### src/rtl/vc_demux4_pipe.sv
// vc_demux4_pipe: one-to-four val/rdy demultiplexer with a one-entry
// registered buffer per output port. Each buffered payload carries the
// security domain tag it arrived with. Payload and tag are always written
// together on the same edge.
module vc_demux4_pipe #(
    parameter int unsigned p_nbits = 32
) (
    input  logic               clk,
    input  logic               reset,
    input  logic               in_val,
    output logic               in_rdy,
    input  logic [1:0]         in_sel,
    input  logic               in_domain,
    input  logic [p_nbits-1:0] in_msg,
    output logic [3:0]         out_val,
    input  logic [3:0]         out_rdy,
    output logic [3:0]         out_domain,
    output logic [p_nbits-1:0] out_msg0,
    output logic [p_nbits-1:0] out_msg1,
    output logic [p_nbits-1:0] out_msg2,
    output logic [p_nbits-1:0] out_msg3
);

    logic [3:0]         full_q;
    logic [3:0]         full_d;
    logic [3:0]         dom_q;
    logic [3:0]         dom_d;
    logic [p_nbits-1:0] msg_q [4];
    logic [p_nbits-1:0] msg_d [4];
    logic [3:0]         sel_onehot_s;
    logic               fire_s;

    // Ready for the selected port: it is empty or is draining this cycle.
    // An undefined select falls to the default so in_rdy stays a clean 0.
    always_comb begin
        in_rdy = 1'b0;
        case (in_sel)
            2'd0:    in_rdy = ~full_q[0] | out_rdy[0];
            2'd1:    in_rdy = ~full_q[1] | out_rdy[1];
            2'd2:    in_rdy = ~full_q[2] | out_rdy[2];
            2'd3:    in_rdy = ~full_q[3] | out_rdy[3];
            default: in_rdy = 1'b0;
        endcase
    end

    // One-hot decode of the destination port.
    always_comb begin
        sel_onehot_s = 4'b0000;
        case (in_sel)
            2'd0:    sel_onehot_s = 4'b0001;
            2'd1:    sel_onehot_s = 4'b0010;
            2'd2:    sel_onehot_s = 4'b0100;
            2'd3:    sel_onehot_s = 4'b1000;
            default: sel_onehot_s = 4'b0000;
        endcase
    end

    assign fire_s = in_val & in_rdy;

    // Per-port next state. A fill wins over a drain, which gives the
    // bubble-free replace. A drain alone only clears the full flag, so the
    // payload and tag hold their last values.
    always_comb begin
        full_d = full_q;
        dom_d  = dom_q;
        for (int i = 0; i < 4; i++) begin
            msg_d[i] = msg_q[i];
        end
        for (int i = 0; i < 4; i++) begin
            if (fire_s && sel_onehot_s[i]) begin
                full_d[i] = 1'b1;
                msg_d[i]  = in_msg;
                dom_d[i]  = in_domain;
            end else if (full_q[i] && out_rdy[i]) begin
                full_d[i] = 1'b0;
            end else begin
                full_d[i] = full_q[i];
            end
        end
    end

    // State registers. Reset discards buffered data and any same-cycle fill.
    always_ff @(posedge clk) begin
        if (reset) begin
            full_q <= 4'b0000;
            dom_q  <= 4'b0000;
            for (int i = 0; i < 4; i++) begin
                msg_q[i] <= {p_nbits{1'b0}};
            end
        end else begin
            full_q <= full_d;
            dom_q  <= dom_d;
            for (int i = 0; i < 4; i++) begin
                msg_q[i] <= msg_d[i];
            end
        end
    end

    assign out_val    = full_q;
    assign out_domain = dom_q;
    assign out_msg0   = msg_q[0];
    assign out_msg1   = msg_q[1];
    assign out_msg2   = msg_q[2];
    assign out_msg3   = msg_q[3];

endmodule

### config.mk
export PLATFORM = asap7
export DESIGN_NAME = vc_demux4_pipe
export DESIGN_NICKNAME = d
export VERILOG_FILES = /design/src/rtl/vc_demux4_pipe.sv
export SDC_FILE = /design/constraint.sdc
export NUM_CORES = 1
export LEC_CHECK = 0
export BUFFER_PORTS_ARGS = -buffer_cell BUFx2_ASAP7_75t_R
export CORE_UTILIZATION = 58
export CORNER = TC
export CTS_BUF_LIST = BUFx16f_ASAP7_75t_R
export DETAILED_ROUTE_END_ITERATION = 10
export GPL_TIMING_DRIVEN = 0
export HOLD_SLACK_MARGIN = 3.0
export PLACE_DENSITY_LB_ADDON = 0.05
export SLEW_MARGIN = 20
export SYNTH_ARGS = -nofsm -noshare
export SYNTH_HDL_FRONTEND = slang
export SYNTH_SLANG_ARGS = --single-unit
export TNS_END_PERCENT = 5
### constraint.sdc
# times in ps, capacitances in fF
create_clock -name clk -period 396 [get_ports clk]
set_input_delay 79.2 -clock clk [delete_from_list [all_inputs] [get_ports clk]]
set_output_delay 79.2 -clock clk [all_outputs]
set_load 5 [all_outputs]
### Word level (Yosys, flattened, before mapping)

Memories as Yosys holds them, arrays and structs flattened.
Index checks and enable logic that the tools add are counted.

* register bits: 8
* memory bits (writable): 128
* output and inout port bits: 137
* logic and storage cells: 59
* memories kept: 1

Memory list
* msg_q: depth 4, bits a word 32, rd ports 4, clocked after Yosys merged registers in 0, write ports 4, line 28 `logic [p_nbits-1:0] msg_q [4];`

* eq/ne operators: 3
* muxes and demuxes: 21
* bitwise operators: 13
* reduce and logical (&&, ||, !) cells: 13

Operator list (count)
* 2-to-1 mux 32 bit: 8
* one-hot mux 4 bit (4 select lines): 1
* 2-to-1 mux 1 bit: 11
* logical AND 1 bit: 8
* OR 1 bit: 8
* nonzero test 2 bit: 4
* == test 2 bit (second input constant): 2
* inverter 1 bit: 4
* one-hot mux 1 bit (4 select lines): 1
* == test 2 x 1 -> 1 bit (second input constant): 1
* logical NOT 2 bit: 1
* AND 1 bit: 1

### Longest topological paths before layout

Gate-level depths: netlist (run 1).

* depth in word-level cells: 7
* depth in mapped cells: 6
* mapped depth without buffers: 3

### Least setup slack after synthesis (run 1)

No wires, ideal clock.

* path type: input -> output
* from: input out_rdy[2]
* to: output in_rdy
* arrival: 216.8 ps
* required time: 316.8 ps
* slack: 100.0 ps
* stages: 5
* path buffers: 2
* cells stage by stage: OR2x2 > BUFx2 > BUFx2 > OA21x2 > AO21x1

* word-level cells in the longest chain between the ends: 2

RTL lines
* start: declaration: line 16 `input logic [3:0] out_rdy,`
* OR 1 bit: line 40 `2'd2: in_rdy = ~full_q[2] | out_rdy[2];`
* one-hot mux 1 bit (4 select lines): line 37 `case (in_sel)`
* end: declaration: line 11 `output logic in_rdy,`

No other way between the ends.

### Final worst setup path (run 1)

* from: register full_q[2], in the netlist out_val[2]
* to: output in_rdy

* word-level cells in the longest chain between the ends: 3

RTL lines
* start: declaration: line 24 `logic [3:0] full_q;`
* start signal: assignment: line 91 `full_q <= full_d;`
* inverter 1 bit: line 40
* OR 1 bit: line 40
* one-hot mux 1 bit (4 select lines): line 37

No other way between the ends.

==> flow_summary.yaml, run 1 <==
worst_setup_path:
  required_ps: 317
  worstSetupEndpointType: "primary output"
  worstPathMaxFanout: 10
  critPathLaunchType: "flip-flop"
  timing_worst_setup_path_type: "flip-flop to primary output"
  critPathArrivalTime_ps: 288
route:
  wl_per_cell_um: 2.31
  antenna_left: 0
  wl_m2_um: 763
  via_count: 7099
  drc: 0
  drt-total-wl_um: 2210
  dr.pass1.iters: 3
  viasPerCell: 7.41
  drt_iter0_drc: 120
  dr_wl_m4_um: 302
  wl_m3_um: 1040
floorplan:
  core_um2: 144
  dieArea_um2: 202
  start_util_pct: 59.9
  die_h_um: 14.2
  num_rows: 44
  die_w_um: 14.2
  pin_count: 179
power:
  p_sw_share_pct: 26.1
  peakVddDrop_mv: 3.66
  clockPowerShare_pct: 43.4
  combPwrFrac_pct: 15.4
  p_per_area_nw_per_um2: 10100
  p_sw_mw: 0.283
  p_total_mw: 1.08
  internal-power_mw: 0.802
  leakagePower_nw: 102
  seq_power_share_pct: 41.3
place:
  hpwl_um: 1660
  portBuffers: 177
  place.gp.congestion: 0.559
  preCtsSetupSlack_ps: 53.3
yosys:
  avgSynthCellArea_um2: 0.130
  synth_warnings: 1
  ys_types: 23
  syn_inst: 665
  syn_nets: 707
  ys_ff_latch: 136
  mappedNetlistArea_um2: 86.4
  yosysSeqAreaShare_pct: 45.9
timing:
  max_freq_mhz: 2720
  rsz0062_at_grt: "false"
  worst_slack_ps: 28.5
  min_period_ps: 368
  setup_viol: 0
  skew_ps: 5.95
  slew_violations: 0
  hold_viol_final: 0
  min_period_over_period_pct: 92.8
  max_slew.worst_pin.slew_ps: 66.2
  slew_headroom_pct: 79.3
  setup_tns_ps: 0
clocking:
  numClockSinks: 136
  cts_tree: "done"
  clk_path_buf_depth: 2
  cts_resized: 0
  cts_hold_buf: 0
  htree_levels: 4
  cts-root-buf: "BUFx16f"
  cts_buffers: 17
  cts_setup_buffers: 0
  clk_latency_ps: 59
  clkTransAtPathRegs_ps: 11
global_routing:
  grt_max_degree: 17
  grt_pass1_vias: 6834
  grt_pass1_wl_um: 3390
  grt_use_total_pct: 13.5
  overflow: 0
finish:
  final_layout_size_suffix_gt1_share_pct: 43.7
  final_common_cell: "BUFx2"
  final_nets: 903
  final_cell_mix: "222 x BUFx2, 177 x INVx1, 136 x DFFHQNx1, 99 x OA211x2, 66 x OR4x1"
  area_delta_synth_final_pct: 24.9
  antenna_cells: 0
flow_run:
  cap_violations: 0
worst_hold_path:
  hold_path_class: "input port to flip-flop"
run_status:
  status: "completed"
==> per-layer routing <==
| layer | part of all wire (%) | vias to the layer above | track usage, % |
|---|---|---|---|
| M1 | - | 2696 | - |
| M2 | 35 | 3709 | 29.8 |
| M3 | 47 | 575 | 26.5 |
| M4 | 14 | 119 | 5.49 |
| M5 | 4.5 | 0 | 4.25 |
| M6 | 0 | 0 | 0 |
| M7 | 0 | - | 0 |
==> final cells by class <==
cell class | count | area [um^2]
Inverter | 173 | 7.58
Multi-Input combinational cell | 287 | 33.2
Sequential cell | 136 | 39.7
Clock buffer | 17 | 5.45
Fill cell | 754 | 36.4
Clock inverter | 11 | 0.598
Timing Repair Buffer | 177 | 12.9
Buffer | 69 | 5.96
Tap cell | 88 | 2.57
==> worst max-delay path, stage by stage, from the launching register on <==
cell and delay, ps:
DFFHQNx1 57, OR2x2 28, BUFx2 29, BUFx2 36
OA21x2 29, AO21x1 21, BUFx2 28
==> cells by family after synthesis <==
logic type | share of synthesized area, %
AOI/OAI and AO/OA | 24.5
DFF | 45.9
and+or+nand+nor | 14.0
buffers and inverters | 15.7
==> per-stage QoR <==
| stage | util, % | instances | cell area [um^2] | hold WS, ps |
|---|---|---|---|---|
| after floorplan | - | 665 | 86.4 | 56.6 |
| after global placement | 70.6 | 930 | 102 | 58.5 |
| after detailed placement | 70.6 | 930 | 102 | 58.5 |
| after CTS | 74.8 | 958 | 108 | 44.0 |
| after global routing | 74.8 | 958 | 108 | 44.1 |
| final | 74.8 | 958 | 108 | 44.9 |
==> cell usage after synthesis, drive strengths merged <==
master	number	area, um^2
INV	173	7.58
DFFHQN	136	39.7
OA211	99	11.5
BUF	69	5.96
OR4	66	6.74
AO21	35	3.06
AND5	33	3.85
AOI211	33	5.77
NOR2	4	0.350
OA21	3	0.306
OR2	3	0.262
AND4	2	0.219
AOI21	2	0.233
NAND2	2	0.292
OR3	2	0.175
AND2	1	0.0875
AND3	1	0.0875
OA31	1	0.219
==> worst paths after layout <==
path	start	to	slack, ps	depth (start not counted)
worst max-delay path	out_val[2]	in_rdy	28	6
worst min-delay path	reset	msg_q[2][2]	45	2
worst max register to register	out_val[1]	msg_q[1][12]	162	4
worst min register to register	msg_q[2][29]	msg_q[2][29]	59	1
==> registers in the layout (all words and copies together) (netlist names) <==
register    count
out_domain      4
out_val         4
msg_q         128
==> power groups by stage <==
stage	Clock [mW]	Combinational (mW)	Sequential (mW)
2_1_floorplan	0	0.117	0.456
3_3_place_gp	0	0.164	0.457
3_5_place_dp	0	0.166	0.457
4_1_cts	0.471	0.166	0.448
5_1_grt	0.486	0.173	0.448
6_report	0.470	0.167	0.448
Note: power is estimated with default switching activity, not from simulation.
==> run 2: changes to the inputs <==
- CORE_ASPECT_RATIO: not set -> 2
==> run 2 against run 1 <==
Core utilization rose by 0.52 points. Largest cell class unchanged. Routed wire length rose by 7.0%. Clock skew rose by 1.7 ps. Worst setup slack got worse by 4.7 ps. Highest routed layer unchanged.
==> flow_summary.yaml, run 2 (synthesis gave the netlist of run 1 again) <==
finish:
  ff_latch_area_um2: 39.7
  area_delta_synth_final_pct: 27.3
  top_register: "msg_q"
  final_common_cell: "BUFx2"
  design_area_um2: 110
  multi_input_area_um2: 33.2
  final_layout_size_suffix_gt1_share_pct: 44.4
  largest_reg_flops: 128
  antenna_cells: 0
  final_cell_mix: "222 x BUFx2, 173 x INVx1, 136 x DFFHQNx1, 99 x OA211x2, 66 x OR4x1"
  fillers: 747
  final_nets: 903
worst_hold_path:
  hold_path_class: "input port to flip-flop"
  hp-start: "reset"
global_routing:
  grt_use_total_pct: 14.0
  overflow: 0
  grt_max_degree: 17
  grt_pass1_vias: 6859
  grt_pass1_wl_um: 3540
route:
  drc: 0
  wl_per_cell_um: 2.36
  drt_iter0_drc: 180
  dr.pass1.iters: 4
  viasPerCell: 7.14
  via_count: 7142
  antenna_left: 0
  drt-total-wl_um: 2360
place:
  hpwl_um: 1800
  portBuffers: 177
  dpl_cell_area_um2: 103
  preCtsSetupSlack_ps: 55.1
  place.gp.congestion: 0.581
clocking:
  cts-root-buf: "BUFx16f"
  htree_levels: 4
  cts_buffers: 17
  clk_latency_ps: 61
  cts_hold_buf: 0
  cts_tree: "done"
  clk_path_buf_depth: 2
  cts_setup_buffers: 0
  numClockSinks: 136
  clkTransAtPathRegs_ps: 12
  cts_resized: 0
floorplan:
  dieArea_um2: 205
  core_um2: 146
  start_util_pct: 59.2
  num_rows: 63
  pin_count: 179
  die_h_um: 19.3
  die_w_um: 10.6
worst_setup_path:
  crit_start: "out_val[2]"
  r2r-start: "out_val[0]"
  worstSetupEndpointType: "primary output"
  timing_worst_setup_path_type: "flip-flop to primary output"
  cp_common_cell: "BUFx2"
  required_ps: 317
  slowest_delay_ps: 58
  worstPathMaxFanout: 10
  slowest_stage: "DFFHQNx1"
  critPathLaunchType: "flip-flop"
  critPathArrivalTime_ps: 293
  path_cells: "OR2x2, BUFx2, BUFx2, OA21x2, AO21x1, BUFx2"
timing:
  max_slew.worst_pin.slew_ps: 60.3
  slew_violations: 0
  slew_headroom_pct: 81.2
  setup_viol: 0
  min_period_over_period_pct: 94.0
  max_freq_mhz: 2690
  hold_viol_final: 0
  rsz0062_at_grt: "false"
  setup_tns_ps: 0
  skew_ps: 7.62
  worst_slack_ps: 23.8
  min_period_ps: 372
flow_run:
  cap_violations: 0
power:
  combPwrFrac_pct: 14.7
  p_sw_mw: 0.303
  internal-power_mw: 0.840
  seq_power_share_pct: 39.1
  p_sw_share_pct: 26.5
  clockPowerShare_pct: 46.2
  peakVddDrop_mv: 6.04
  leakagePower_nw: 104
  p_per_area_nw_per_um2: 10400
run_status:
  status: "completed"
==> run 2: cell types whose count changed in the layout (fill, tap and decap cells not counted), sizes merged <==
| cell | change |
|---|---|
| INV | +2 |
| BUF | +2 |
==> run 2: per-layer routing <==
| layer | GRT usage [%] | wire, um |
|---|---|---|
| M3 | 32.8 | 1310 |
| M6 | 0 | 0 |
| M4 | 4.85 | 235 |
| M7 | 0 | 0 |
| M5 | 4.28 | 100 |
| M2 | 25.4 | 715 |
==> run 2: final timing paths <==
check	end	slack, ps	depth (start not counted)
setup reg to reg	msg_q[0][26]	166	4
hold reg to reg	msg_q[2][4]	59	1
hold / removal	out_domain[2]	47	2
setup / recovery	in_rdy	24	6
==> run 2: worst max-delay path: cells and delay by family (launching register included) <==
| family | cells | cell delay (ps) |
|---|---|---|
| flip-flops | 1 | 58 |
| AO/OA/AOI/OAI | 2 | 50 |
| AND/OR/NAND/NOR | 1 | 28 |
| buffers and inverters | 3 | 94 |
==> run 2: stage by stage <==
step | total power, mW | util [%] | hold WS (ps) | cells
floorplan | 0.573 | - | 56.6 | 665
global placement | 0.622 | 70.5 | 58.3 | 968
detailed placement | 0.624 | 70.5 | 58.5 | 968
CTS | 1.14 | 75.3 | 45.0 | 1000
global route | 1.16 | 75.3 | 46.4 | 1000
finish | 1.14 | 75.3 | 47.3 | 1000
==> run 2: power groups by stage <==
stage | registers (mW) | logic, mW | clock network, mW
6_report | 0.447 | 0.168 | 0.528
3_5_place_dp | 0.457 | 0.167 | 0
3_3_place_gp | 0.457 | 0.165 | 0
5_1_grt | 0.448 | 0.173 | 0.541
2_1_floorplan | 0.456 | 0.117 | 0
4_1_cts | 0.448 | 0.168 | 0.527
==> run 2: layout make-up <==
cell class	instances	area share, %
well taps	126	3.34
clock inverters	13	0.809
inverters	173	6.89
flip-flops and latches	136	36.1
multi-input cells	287	30.2
plain buffers	69	5.42
repair buffers	177	11.7
clock buffers	19	5.54
==> run 3: changes to the inputs <==
- RECOVER_POWER: not set -> 50
==> run 3 against run 2 <==
Final area decreased by 0.42%. Register-to-register slack got worse by 23 ps. Clock-buffer cell count unchanged. Sequential share of layout area increased by 0.15 points. Via count increased by 0.57%. Fmax decreased by 0.15%. Sequential power about the same. Die area unchanged. Power about the same. Final cell count unchanged. Flip-flop and latch count unchanged. Clock power about the same.
==> flow_summary.yaml, run 3 (synthesis gave the netlist of run 1 again) <==
timing:
  skew_ps: 7.73
  min_period_ps: 373
  max_freq_mhz: 2680
  slew_violations: 0
  setup_viol: 0
  rsz0062_at_grt: "false"
  slew_headroom_pct: 80.2
  hold_viol_final: 0
  setup_tns_ps: 0
  min_period_over_period_pct: 94.1
  max_slew.worst_pin.slew_ps: 63.3
route:
  wl_per_cell_um: 2.37
  via_count: 7183
  viasPerCell: 7.18
  drc: 0
  antenna_left: 0
  drt_iter0_drc: 188
  drt-total-wl_um: 2370
  dr.pass1.iters: 4
global_routing:
  grt_pass1_wl_um: 3540
  grt_max_degree: 17
  grt_pass1_vias: 6859
  grt_use_total_pct: 14.0
  overflow: 0
clocking:
  cts_tree: "done"
  cts-root-buf: "BUFx16f"
  cts_buffers: 17
  clk_path_buf_depth: 2
  cts_setup_buffers: 0
  clkTransAtPathRegs_ps: 12
  cts_hold_buf: 0
  cts_resized: 0
  numClockSinks: 136
  clk_latency_ps: 61
  htree_levels: 4
run_status:
  status: "completed"
worst_setup_path:
  critPathArrivalTime_ps: 294
  critPathLaunchType: "flip-flop"
  timing_worst_setup_path_type: "flip-flop to primary output"
  required_ps: 317
  worstSetupEndpointType: "primary output"
  worstPathMaxFanout: 10
finish:
  final_cells: 1000
  largest_reg_flops: 128
  final_cell_mix: "233 x BUFx2, 173 x INVx1, 136 x DFFHQNx1, 99 x OA211x2, 66 x OR4x1"
  final_nets: 903
  top_register: "msg_q"
  final_layout_size_suffix_gt1_share_pct: 44.2
  area_delta_synth_final_pct: 26.7
  antenna_cells: 0
  final_common_cell: "BUFx2"
place:
  place.gp.congestion: 0.581
  dpl.cell_count: 968
  hpwl_um: 1800
  portBuffers: 177
floorplan:
  core_um2: 146
  die_h_um: 19.3
  start_util_pct: 59.2
  dieArea_um2: 205
  die_w_um: 10.6
  num_rows: 63
  pin_count: 179
worst_hold_path:
  hold_path_class: "input port to flip-flop"
power:
  p_per_area_nw_per_um2: 10400
  peakVddDrop_mv: 6.05
  leakagePower_nw: 102
  p_total_mw: 1.14
flow_run:
  cap_violations: 0
## run 3: cell count changes in the layout (fill, tap and decap cells not counted)
cell / delta
BUFx3: -7
AND4x1: +1
BUFx6f: -4
NAND2x1: +1
NAND2x2: -1
BUFx2: +11
AND4x2: -1
## run 3: final cells by class
cell class	instances	area [um^2]
inverters	173	7.58
clock inverters	13	0.889
clock buffers	19	6.09
repair buffers	177	12.9
flip-flops and latches	136	39.7
multi-input cells	287	33.1
well taps	126	3.67
fillers	758	36.6
plain buffers	69	5.57
## run 3: metrics by stage
step | setup slack [ps] | utilization [%] | instance area, um^2 | hold slack, ps
floorplan | 100 | - | 86.4 | 56.6
global placement | 53.9 | 70.5 | 103 | 58.3
detailed placement | 55.1 | 70.5 | 103 | 58.5
CTS | 25.3 | 75.3 | 110 | 45.0
global route | 18.8 | 75.0 | 109 | 55.1
finish | 23.2 | 75.0 | 109 | 54.8
## run 3: metal layers
| metal | wire length, um | GRT usage [%] | vias up |
|---|---|---|---|
| M1 | - | - | 2700 |
| M2 | 714 | 25.4 | 3781 |
| M3 | 1310 | 32.8 | 588 |
| M4 | 244 | 4.85 | 114 |
| M5 | 100 | 4.28 | 0 |
| M6 | 0 | 0 | 0 |
| M7 | 0 | 0 | - |
## run 3: where the power goes
part,switching [mW],total [mW],internal (mW)
Sequential,0.00848,0.447,0.439
Combinational,0.103,0.167,0.0634
Clock,0.191,0.528,0.337
Total,0.303,1.14,0.839
## run 3: critical path, cell delays in order (launching register included)
cell and delay, ps:
DFFHQNx1 58, OR2x2 28, BUFx2 29, BUFx2 37, OA21x2 30, AO21x1 21
BUFx2 28
## run 3: worst paths after layout
check                                  from       endpoint  slack (ps)  cells past startpoint
worst max-delay path             out_val[2]         in_rdy          23                      6
worst min register to register  msg_q[2][4]    msg_q[2][4]          59                      1
worst max register to register   out_val[3]   msg_q[3][16]         144                      5
worst min-delay path                  reset  out_domain[2]          55                      2
